<file path="src/rtl/link_capture.sv">
// link_capture
//   Receives words from an asynchronous dual-rail delay-insensitive link,
//   synchronizes every rail into the clk domain, decodes the words, and
//   buffers them in a small FIFO. The sender is acknowledged on ack_o.
//
//   ENC = "TP": two-phase signalling. One rail of each bit toggles per word,
//               and ack_o toggles once per accepted word.
//   ENC = "FP": four-phase return-to-zero signalling. A data phase is followed
//               by an all-zero spacer. ack_o rises after capture and falls
//               after the spacer.
//
// Ports
//   clk        sole clock, rising-edge
//   rst        synchronous reset, active-low
//   in         dual-rail link [bit][rail]; rail 1 encodes 1, rail 0 encodes 0
//   ack_o      registered link acknowledge
//   out_data   FIFO head word
//   out_valid  FIFO non-empty
//   out_ready  consumer accepts head (pop on out_valid && out_ready)
//   fifo_level FIFO occupancy
//   word_cnt   words captured since reset (wrapping)
//   stall      complete word waiting on a full FIFO
//   proto_err  sticky protocol-violation flag
module link_capture #(
  parameter         ENC         = "TP",
  parameter int     WIDTH       = 8,
  parameter int     DEPTH       = 4,
  parameter int     ACK_DELAY   = 2,
  parameter int     SYNC_STAGES = 2,
  localparam int    RAIL_NUM    = 2
) (
  input  logic                              clk,
  input  logic                              rst,
  input  logic [WIDTH-1:0][RAIL_NUM-1:0]    in,
  output logic                              ack_o,
  output logic [WIDTH-1:0]                  out_data,
  output logic                              out_valid,
  input  logic                              out_ready,
  output logic [$clog2(DEPTH):0]            fifo_level,
  output logic [31:0]                       word_cnt,
  output logic                              stall,
  output logic                              proto_err
);

  localparam bit IS_FP = (ENC == "FP");
  localparam int AW    = $clog2(DEPTH);
  localparam int LW    = AW + 1;
  localparam int CNT_W = $clog2(ACK_DELAY + 1);

  typedef enum logic [1:0] {WAIT, DELAY, RTZ, RDELAY} state_t;

  state_t                          state, state_nxt;
  logic [CNT_W-1:0]                cnt, cnt_nxt;
  logic                            ack_nxt;
  logic                            push, pop, full, space, in_load;
  logic [WIDTH-1:0][RAIL_NUM-1:0]  sync_p [SYNC_STAGES];
  logic [WIDTH-1:0][RAIL_NUM-1:0]  sin;
  logic [WIDTH-1:0][RAIL_NUM-1:0]  in_state;
  logic [RAIL_NUM-1:0]             delta;
  logic [WIDTH-1:0]                bit_ok, bit_err, word_val;
  logic                            word_complete, any_err, spacer, err_set;
  logic [WIDTH-1:0]                mem [DEPTH];
  logic [AW-1:0]                   wr_ptr, rd_ptr;

  // Stage p0..pN: rail synchronizer chain
  always_ff @(posedge clk) begin
    if (!rst) begin
      for (int s = 0; s < SYNC_STAGES; s++) sync_p[s] <= '0;
    end else begin
      sync_p[0] <= in;
      for (int s = 1; s < SYNC_STAGES; s++) sync_p[s] <= sync_p[s-1];
    end
  end

  assign sin = sync_p[SYNC_STAGES-1];

  // Decode: in two-phase mode a bit is judged on what changed since the last
  // acknowledged word; in four-phase mode on the rail levels themselves.
  // An erroneous bit (both rails) is never "ok", so it blocks completion.
  always_comb begin
    bit_ok   = '0;
    bit_err  = '0;
    word_val = '0;
    delta    = '0;
    for (int i = 0; i < WIDTH; i++) begin
      delta       = IS_FP ? sin[i] : (sin[i] ^ in_state[i]);
      bit_ok[i]   = (delta == 2'b01) || (delta == 2'b10);
      bit_err[i]  = (delta == 2'b11);
      word_val[i] = delta[1];
    end
  end

  assign word_complete = &bit_ok;
  assign any_err       = |bit_err;
  assign spacer        = (sin == '0);

  // FIFO status; a pop in the same cycle frees the slot a push needs
  assign full      = (fifo_level == LW'(DEPTH));
  assign out_valid = (fifo_level != '0);
  assign pop       = out_valid && out_ready;
  assign space     = !full || pop;
  assign out_data  = mem[rd_ptr];

  // Handshake FSM: next state and outputs
  always_comb begin
    state_nxt = state;
    cnt_nxt   = cnt;
    ack_nxt   = ack_o;
    push      = 1'b0;
    in_load   = 1'b0;
    stall     = 1'b0;
    case (state)
      WAIT: begin
        if (word_complete) begin
          if (space) begin
            push      = 1'b1;
            cnt_nxt   = CNT_W'(ACK_DELAY - 1);
            state_nxt = DELAY;
          end else begin
            stall = 1'b1;
          end
        end
      end
      DELAY: begin
        if (cnt == '0) begin
          if (IS_FP) begin
            ack_nxt   = 1'b1;
            state_nxt = RTZ;
          end else begin
            ack_nxt   = ~ack_o;
            in_load   = 1'b1;
            state_nxt = WAIT;
          end
        end else begin
          cnt_nxt = cnt - CNT_W'(1);
        end
      end
      RTZ: begin
        if (spacer) begin
          cnt_nxt   = CNT_W'(ACK_DELAY - 1);
          state_nxt = RDELAY;
        end
      end
      RDELAY: begin
        if (cnt == '0) begin
          ack_nxt   = 1'b0;
          state_nxt = WAIT;
        end else begin
          cnt_nxt = cnt - CNT_W'(1);
        end
      end
      default: state_nxt = WAIT;
    endcase
  end

  // Two-phase violations only count while a word is being judged against
  // in_state; four-phase violations count at any time.
  assign err_set = any_err && (IS_FP || (state == WAIT) || (state == DELAY));

  // Handshake FSM: state register and control
  always_ff @(posedge clk) begin
    if (!rst) begin
      state     <= WAIT;
      cnt       <= '0;
      ack_o     <= 1'b0;
      in_state  <= '0;
      word_cnt  <= '0;
      proto_err <= 1'b0;
    end else begin
      state <= state_nxt;
      cnt   <= cnt_nxt;
      ack_o <= ack_nxt;
      if (in_load) in_state  <= sin;
      if (push)    word_cnt  <= word_cnt + 32'd1;
      if (err_set) proto_err <= 1'b1;
    end
  end

  // FIFO storage
  always_ff @(posedge clk) begin
    if (push) mem[wr_ptr] <= word_val;
  end

  // FIFO pointers and level
  always_ff @(posedge clk) begin
    if (!rst) begin
      wr_ptr     <= '0;
      rd_ptr     <= '0;
      fifo_level <= '0;
    end else begin
      if (push) wr_ptr <= wr_ptr + AW'(1);
      if (pop)  rd_ptr <= rd_ptr + AW'(1);
      case ({push, pop})
        2'b10:   fifo_level <= fifo_level + LW'(1);
        2'b01:   fifo_level <= fifo_level - LW'(1);
        default: fifo_level <= fifo_level;
      endcase
    end
  end

endmodule

</file>
<file path="config.mk">
export PLATFORM = ihp-sg13g2
export DESIGN_NAME = link_capture
export DESIGN_NICKNAME = d
export VERILOG_FILES = /design/src/rtl/link_capture.sv
export SDC_FILE = /design/constraint.sdc
export NUM_CORES = 1
export LEC_CHECK = 0
export ABC_AREA = 1
export ABC_CLOCK_PERIOD_IN_PS = 1800
export BUFFER_PORTS_ARGS = -buffer_cell sg13g2_buf_4
export CAP_MARGIN = 10
export CELL_PAD_IN_SITES_DETAIL_PLACEMENT = 1
export CELL_PAD_IN_SITES_GLOBAL_PLACEMENT = 2
export CORE_ASPECT_RATIO = 0.7
export CORE_MARGIN = 24
export CORE_UTILIZATION = 25
export DETAILED_ROUTE_END_ITERATION = 10
export PLACE_DENSITY_LB_ADDON = 0.1
export SLEW_MARGIN = 30
export SYNTH_ARGS = -nofsm -noshare
export SYNTH_HDL_FRONTEND = slang
export SYNTH_SLANG_ARGS = --single-unit
</file>
<file path="constraint.sdc">
create_clock -name clk -period 1.8 [get_ports clk]
set_clock_uncertainty 0.1 [all_clocks]
set_input_delay 0.09 -clock clk [delete_from_list [all_inputs] [get_ports clk]]
set_output_delay 0.09 -clock clk [all_outputs]
set_load 0.02 [all_outputs]
</file>
==> results.json, run 1 <==
{
  "post-route-period-util_pct": 109,
  "cts_sinks": 127,
  "track_usage_pct": 4.89,
  "setup_violations": 16,
  "tap_cells": 0,
  "diodes": 0,
  "ctsHtreeMaxLevel": 5,
  "tightest_slew_ns": 0.262,
  "netlist-cell-type-count": 28,
  "fmax_mhz": 512,
  "synth_area_leaders": "dfrbpq_1 59%, nand2_1 9.2%, o21ai_1 4.6%",
  "grt_pass1_vias": 5860,
  "netlist_area_um2": 10500,
  "ant_nets": 0,
  "die_width_um": 293,
  "final_nets": 1076,
  "rows": 44,
  "post_drt_wl_per_cell_um": 22.0,
  "drive_gt1_share_pct": 18.4,
  "critPathCaptureType": "register",
  "wirelength_mm": 23.3,
  "dr.pass1.iters": 4,
  "violations": "fanout limit, setup timing",
  "num_vias": 5199,
  "worst_ep_arrival_time_ns": 2.09,
  "die_h_um": 220,
  "syn2layout_area_growth_pct": 48.1,
  "hold_ws_ns": 0.144,
  "root_buffer": "buf_8",
  "grt_max_degree": 17,
  "maxCapViolCount": 0,
  "min_path_type": "input port to register",
  "antenna_found_initial": 0,
  "ios": 66,
  "path_max_fanout": 3,
  "final_area_um2": 15600,
  "routed_via_density": 4.92,
  "drv_slew": 0,
  "grt_use_metal2_pct": 11.2,
  "power_density_nw_per_um2": 521,
  "synth_seq_cells": 127,
  "r2r_end": "word_cnt[27]$_SDFFE_PN0P_",
  "drtIter0Drc": 151,
  "ir_drop_v": 0.00566,
  "clk_pin_slew_ns": 0.02,
  "place_ws_ns": -0.201,
  "cts_buffer_depth": 3,
  "crit_end": "word_cnt[27]$_SDFFE_PN0P_",
  "wl_metal4_um": 139,
  "hold_viol_final": 0,
  "cts_made_buffers": 49,
  "grt_most_used_layer": "Metal2",
  "critPathKind": "register to register",
  "die_area_um2": 64500,
  "overflow": 0,
  "drt-metal2-wl_mm": 12.5,
  "synth_cells": 650,
  "drv_fanout": 1,
  "power_leakage_nw": 1580,
  "cp_data_required_time_ns": 1.94,
  "startpoint": "sync_p[0][28]$_SDFF_PN0_",
  "status": "finished, violations left",
  "io_buffer_count": 65,
  "grt_pass1_wl_mm": 36.8,
  "core-area_um2": 40800,
  "layout_common_cells": "145 x buf_1, 127 x tiehi, 122 x nand2_1, 120 x dfrbpq_1, 87 x inv_1",
  "fin_ws_ns": -0.155,
  "rsz0062_at_grt": "true",
  "min_period_ns": 1.95,
  "worst_r2r_path_depth": 17,
  "start_kind": "register",
  "yosysWarnings": 1,
  "metal3_usage_pct": 8.60,
  "slew_headroom_pct": 89.5,
  "clkLatencyLatePin_ns": 0.37,
  "routabilityCongestion": 0.481,
  "avgSynthCellArea_um2": 16.2,
  "wl_metal3_mm": 10.6,
  "rr_startpoint": "sync_p[0][28]$_SDFF_PN0_",
  "final_common_cell": "buf_1",
  "tritoncts": "done",
  "synth_top_area_share_pct": 59.0,
  "drc": 0,
  "yosysTopAreaCell": "dfrbpq_1",
  "setup_tns_ns": -1.50,
  "reg2reg_slack_ns": -0.15,
  "placed_area_um2": 13300,
  "grtUsagemetal4_pct": 0,
  "seq_area_frac_synth_pct": 59.0,
  "place_hpwl_mm": 17.3,
  "start_util_pct": 25.8
}
-- how the worst min path moves through the flow --
stage                      start                  endpoint  cells past startpoint
after global placement    in[15]  sync_p[0][15]$_SDFF_PN0_                      3
after detailed placement   in[3]   sync_p[0][3]$_SDFF_PN0_                      3
after CTS                  in[3]   sync_p[0][3]$_SDFF_PN0_                      4
final                     in[15]  sync_p[0][15]$_SDFF_PN0_                      4
after floorplan            in[3]   sync_p[0][3]$_SDFF_PN0_                      2
after global routing      in[14]  sync_p[0][14]$_SDFF_PN0_                      4
-- layer usage --
layer | up-vias | share of wire [%]
Metal4 | 0 | 0.60
Metal5 | - | 0
Metal1 | 2873 | -
Metal3 | 32 | 46
Metal2 | 2294 | 54
-- power by group --
part / internal (W) / total, W / switching (W)
clock: 0.00264 / 0.00369 / 0.00106
combinational: 0.000195 / 0.000490 / 0.000295
sequential: 0.00392 / 0.00395 / 0.0000308
-- critical path, cell delays in order, from the launching register on --
cell and delay [ns]:
dfrbpq_1 0.18, xnor2_1 0.14, buf_1 0.10, nand2_1 0.06
nand2_1 0.08, nor2_2 0.08, nand2_2 0.07, nor2_2 0.07
nand4_1 0.09, buf_2 0.10, nor3_2 0.10, nand4_1 0.15
buf_4 0.12, buf_1 0.07, nor3_2 0.08, and2_1 0.12
nor2_1 0.04, nor3_1 0.07
-- state kept, by name (all words and copies together) (netlist names), 2 cells and up, named ones only --
signal / cells
mem: 32
sync_p: 32
word_cnt: 32
in_state: 16
fifo_level: 3
cnt: 2
rd_ptr: 2
state: 2
wr_ptr: 2
-- cells by family after synthesis --
kind of cell           Yosys count  synth area share (%)
AND/OR/NAND/NOR                266                  20.8
buffers and inverters          117                  6.56
other                            1                0.0689
XOR/XNOR                        27                  3.72
AO/OA/AOI/OAI                  112                  9.83
flip-flops                     127                  59.0
-- cells in the mapped netlist --
| cell | n |
|---|---|
| nor2b_2 | 1 |
| nor2b_1 | 11 |
| a221oi_1 | 1 |
| and3_1 | 3 |
| nand2b_1 | 1 |
| buf_1 | 27 |
| dfrbpq_1 | 127 |
| nand4_1 | 8 |
| a22oi_1 | 8 |
| nand2b_2 | 1 |
| nand3_1 | 9 |
| nor3_2 | 3 |
| nand3b_1 | 1 |
| o21ai_1 | 54 |
| nor3_1 | 39 |
| nand2_1 | 133 |
| inv_1 | 87 |
| nor2_2 | 3 |
| tiehi | 1 |
| nor2_1 | 39 |
| xnor2_1 | 18 |
| and4_1 | 1 |
| a21oi_1 | 49 |
| nand2_2 | 6 |
| xor2_1 | 9 |
| nor4_1 | 4 |
| inv_2 | 3 |
| and2_1 | 3 |
-- through the flow --
step,power (W),util (%),cells
after floorplan,0.00421,-,776
after global placement,0.00441,32.5,943
after detailed placement,0.00442,32.5,943
after CTS,0.00820,37.9,1048
after global routing,0.00843,38.2,1057
final,0.00813,38.2,1057
-- cell type report --
class | count | area [um2]
fillers | 2901 | 25200
flip-flops and latches | 127 | 6230
multi-input cells | 405 | 3740
repair buffers | 257 | 2690
clock buffers | 50 | 1510
tie cells | 127 | 922
inverters | 90 | 497
clock inverters | 1 | 5.44
-- what timing repair did --
item / 4_1_cts / 5_1_grt
setup buffers: 84 / 13
hold endpoints to repair: 40 / 0
pin swaps: 25 / 18
gates resized for setup: 27 / 21
hold buffers: 20 / 0
setup endpoints to repair: 28 / 64
(Power assumes the default switching activity.)
==> run 2, diff against run 1 <==
- SETUP_SLACK_MARGIN: not set -> 0.15
==> results.json, run 2 (synthesis gave the netlist of run 1 again) <==
{
  "finalPower_w": 0.00813,
  "hold_ws_ns": 0.152,
  "cts_buffer_depth": 3,
  "rr_startpoint": "in_state[15]$_SDFFE_PN0P_",
  "cts_sinks": 127,
  "slowest_stage": "xnor2_1",
  "critPathCaptureType": "register",
  "clk_pin_slew_ns": 0.02,
  "power_density_nw_per_um2": 497,
  "slew_headroom_pct": 88.9,
  "rows": 44,
  "dr.pass1.iters": 4,
  "min_period_ns": 1.94,
  "ctsHtreeMaxLevel": 5,
  "ant_nets": 0,
  "grt_pass1_vias": 5666,
  "rsz0062_at_grt": "true",
  "ir_drop_v": 0.0125,
  "min_path_type": "register to register",
  "grt_max_degree": 17,
  "drtIter0Drc": 156,
  "routed_via_density": 4.82,
  "num_vias": 5164,
  "wirelength_mm": 23.1,
  "diodes": 0,
  "die_area_um2": 64500,
  "violations": "fanout limit, setup timing",
  "start_util_pct": 25.8,
  "tap_cells": 0,
  "setup_violations": 54,
  "drv_slew": 0,
  "path_cells": "xnor2_1 -> inv_2 -> nand2_2 -> nand2_2 -> nor2_2 -> nand2_2 -> buf_2 -> nor2_2 -> nand4_1 -> buf_2 -> nor3_2 -> nand4_1 -> buf_2 -> buf_8 -> nor3_2 -> and2_1 -> nor2_2 -> nor3_2",
  "fin_util_pct": 40.1,
  "die_h_um": 220,
  "drv_fanout": 1,
  "power_leakage_nw": 1550,
  "post-route-period-util_pct": 108,
  "place_ws_ns": -0.179,
  "top_regs": "mem: 32 flops, sync_p: 32 flops, word_cnt: 32 flops",
  "tightest_slew_ns": 0.277,
  "overflow": 0,
  "start_kind": "register",
  "crit_end": "word_cnt[27]$_SDFFE_PN0P_",
  "cp_data_required_time_ns": 1.94,
  "layout_common_cells": "140 x buf_1, 127 x tiehi, 118 x dfrbpq_1, 110 x nand2_1, 82 x inv_1",
  "tritoncts": "done",
  "final_common_cell": "buf_1",
  "root_buffer": "buf_8",
  "maxCapViolCount": 0,
  "fmax_mhz": 516,
  "r2r_end": "word_cnt[27]$_SDFFE_PN0P_",
  "reg2reg_slack_ns": -0.14,
  "worst_ep_arrival_time_ns": 2.08,
  "ios": 66,
  "core-area_um2": 40800,
  "routabilityCongestion": 0.490,
  "startpoint": "in_state[15]$_SDFFE_PN0P_",
  "hold_viol_final": 0,
  "track_usage_pct": 4.72,
  "path_max_fanout": 3,
  "post_drt_wl_per_cell_um": 21.6,
  "fin_ws_ns": -0.138,
  "antenna_found_initial": 0,
  "grt_pass1_wl_mm": 35.7,
  "io_buffer_count": 65,
  "place_hpwl_mm": 17.0,
  "syn2layout_area_growth_pct": 55.2,
  "clkLatencyLatePin_ns": 0.37,
  "final_nets": 1090,
  "die_width_um": 293,
  "critPathMaxStageDelay_ns": 0.19,
  "status": "finished, violations left",
  "drive_gt1_share_pct": 25.1,
  "worst_r2r_path_depth": 18,
  "critPathKind": "register to register",
  "drc": 0,
  "cts_made_buffers": 49
}
[run 2: critical path: cells and delay by family, from the launching register on]
family,cells,cell delay (ns)
XOR/XNOR,1,0.19
flip-flops,1,0.18
AND/OR/NAND/NOR,12,0.88
buffers and inverters,5,0.45
[run 2: report_power, final]
group | internal (W) | switching, W
clock network | 0.00264 | 0.00107
logic | 0.000191 | 0.000273
registers | 0.00392 | 0.0000387
[run 2: layout make-up]
type | count | area (um2)
clock inverter | 1 | 5.44
inverter | 90 | 517
fill | 2843 | 24400
sequential | 127 | 6240
tie | 127 | 922
multi-input combinational | 405 | 3990
clock buffer | 50 | 1510
timing repair buffer | 271 | 3170
[run 2: worst min-delay path by stage]
| stage | end | start | slack [ns] | cells past startpoint |
|---|---|---|---|---|
| floorplan | sync_p[0][3]$_SDFF_PN0_ | in[3] | 0.07 | 2 |
| global placement | sync_p[0][9]$_SDFF_PN0_ | in[9] | 0.14 | 3 |
| detailed placement | sync_p[0][9]$_SDFF_PN0_ | in[9] | 0.14 | 3 |
| CTS | sync_p[0][12]$_SDFF_PN0_ | in[12] | 0.13 | 4 |
| global route | sync_p[0][3]$_SDFF_PN0_ | in[3] | 0.12 | 4 |
| finish | sync_p[0][26]$_SDFF_PN0_ | sync_p[0][10]$_SDFF_PN0_ | 0.15 | 2 |
[run 2: repair_timing]
action / 4_1_cts / 5_1_grt
hold buffers: 21 / 0
setup buffers: 31 / 27
pin swaps: 26 / 40
gates resized for setup: 87 / 66
setup endpoints to repair: 67 / 74
hold endpoints to repair: 34 / 0
[run 2: per-stage QoR]
step	setup TNS, ns	cells	instance area [um2]
final	-2.59	1071	16400
after CTS	-4.79	1044	15800
after global placement	-3.77	941	13200
after detailed placement	-5.43	941	13200
after floorplan	-0.402	776	11500
after global routing	-12.20	1071	16400
[run 2: metal layers]
layer,vias up,routed length (um),track usage [%]
Metal2,2255,12300,10.7
Metal1,2894,-,-
Metal5,-,0,0
Metal4,0,49,0
Metal3,15,10700,8.41
==> run 3, diff against run 2 <==
- ABC_CLOCK_PERIOD_IN_PS: 1800 -> 2250
- clock period: 1.8 -> 2.25 ns (I/O delays scaled with it)
==> results.json, run 3 (synthesis gave the netlist of run 1 again) <==
{
  "final_nets": 981,
  "rows": 44,
  "drv_slew": 0,
  "cts_sinks": 127,
  "track_usage_pct": 4.53,
  "drt-metal2-wl_mm": 11.7,
  "critPathKind": "register to register",
  "hold_viol_final": 0,
  "fin_util_pct": 36.2,
  "drtIter0Drc": 130,
  "critPathCaptureType": "register",
  "slew_headroom_pct": 89.7,
  "wl_metal3_mm": 10.0,
  "dr.pass1.iters": 4,
  "grt_pass1_wl_mm": 34.0,
  "setup_violations": 0,
  "cts_buffer_depth": 3,
  "post-route-period-util_pct": 88.5,
  "ant_nets": 0,
  "routed_via_density": 5.00,
  "antenna_found_initial": 0,
  "drc": 0,
  "diodes": 0,
  "clk_pin_slew_ns": 0.02,
  "num_vias": 4805,
  "grt_pass1_vias": 5253,
  "grt_max_degree": 17,
  "place_hpwl_mm": 16.6,
  "tritoncts": "done",
  "die_h_um": 220,
  "start_kind": "register",
  "root_buffer": "buf_8",
  "power_leakage_nw": 1640,
  "final_cells": 961,
  "drv_fanout": 1,
  "ir_drop_v": 0.0111,
  "status": "finished, violations left",
  "routabilityCongestion": 0.486,
  "fmax_mhz": 502,
  "die_area_um2": 64500,
  "tightest_slew_ns": 0.257,
  "dpl.cell_count": 860,
  "core-area_um2": 40800,
  "top_regs": "mem: 32 flops, sync_p: 32 flops, word_cnt: 32 flops",
  "worst_ep_arrival_time_ns": 2.12,
  "reg2reg_slack_ns": 0.26,
  "post_drt_wl_per_cell_um": 22.6,
  "power_density_nw_per_um2": 439,
  "start_util_pct": 25.8,
  "min_path_type": "register to register",
  "layout_common_cells": "127 x nand2_1, 127 x tiehi, 122 x dfrbpq_1, 88 x inv_1, 65 x buf_4",
  "cts_made_buffers": 49,
  "syn2layout_area_growth_pct": 40.0,
  "violations": "fanout limit",
  "ctsHtreeMaxLevel": 5,
  "setup_tns_ns": 0,
  "wl_metal4_um": 39,
  "rsz0062_at_grt": "true",
  "die_width_um": 293,
  "cp_data_required_time_ns": 2.38,
  "overflow": 0,
  "clkLatencyLatePin_ns": 0.36,
  "ios": 66,
  "tap_cells": 0,
  "maxCapViolCount": 0,
  "path_max_fanout": 4,
  "io_buffer_count": 65,
  "drive_gt1_share_pct": 16.5,
  "min_period_ns": 1.99,
  "wirelength_mm": 21.7
}
-- run 3: path summary, 6_finish.rpt --
kind / start / end / cells after the start
hold / removal: sync_p[0][9]$_SDFF_PN0_ / sync_p[0][25]$_SDFF_PN0_ / 2
hold reg to reg: sync_p[0][9]$_SDFF_PN0_ / sync_p[0][25]$_SDFF_PN0_ / 2
setup / recovery: sync_p[0][31]$_SDFF_PN0_ / word_cnt[27]$_SDFFE_PN0P_ / 17
setup reg to reg: sync_p[0][31]$_SDFF_PN0_ / word_cnt[27]$_SDFFE_PN0P_ / 17
-- run 3: timing repair --
action                                  CTS  global route
setup buffers                             2            23
endpoints found under the hold margin    26             0
hold buffers                             26             0
pin swaps                                 2            21
endpoints found under the setup margin    3            32
resized for setup                         1            24
-- run 3: critical path: stages, from the launching register on --
cell,delay (ns)
dfrbpq_2,0.19
xnor2_1,0.20
inv_2,0.06
nand2_2,0.03
nand2_2,0.04
nor2_2,0.06
nand2_2,0.08
nor2_2,0.08
nand4_1,0.11
buf_2,0.11
nor3_2,0.13
nand4_1,0.11
buf_2,0.12
buf_8,0.08
nor3_2,0.11
and2_1,0.14
nor2_1,0.04
nor3_1,0.07
-- run 3: power by group --
group	switching (W)	total, W	internal, W
logic	0.000214	0.000357	0.000143
registers	0.0000283	0.00316	0.00313
clock network	0.000850	0.00296	0.00210
total	0.00109	0.00647	0.00538
-- run 3: final cells by class --
| class | instances | area [um2] |
|---|---|---|
| multi-input cells | 405 | 3690 |
| tie cells | 127 | 922 |
| inverters | 90 | 495 |
| repair buffers | 162 | 1910 |
| flip-flops and latches | 127 | 6230 |
| fillers | 2887 | 26000 |
| clock buffers | 49 | 1500 |
| clock inverters | 1 | 5.44 |
-- run 3: per-layer routing --
layer / GRT usage [%] / part of all wire, % / vias to the layer above
Metal4: 0 / 0.18 / 0
Metal2: 10.4 / 54 / 2108
Metal5: 0 / 0 / -
Metal1: - / - / 2681
Metal3: 7.95 / 46 / 16
-- run 3: per-stage QoR --
| step | instance area, um2 | total power, W | hold WS [ns] | worst slack, ns |
|---|---|---|---|---|
| 2_1_floorplan | 11500 | 0.00337 | 0.0919 | 0.288 |
| 3_3_place_gp | 12500 | 0.00351 | 0.146 | 0.195 |
| 3_5_place_dp | 12500 | 0.00352 | 0.147 | 0.127 |
| 4_1_cts | 14500 | 0.00654 | 0.140 | 0.142 |
| 5_1_grt | 14800 | 0.00671 | 0.154 | 0.0594 |
| 6_report | 14800 | 0.00647 | 0.152 | 0.259 |
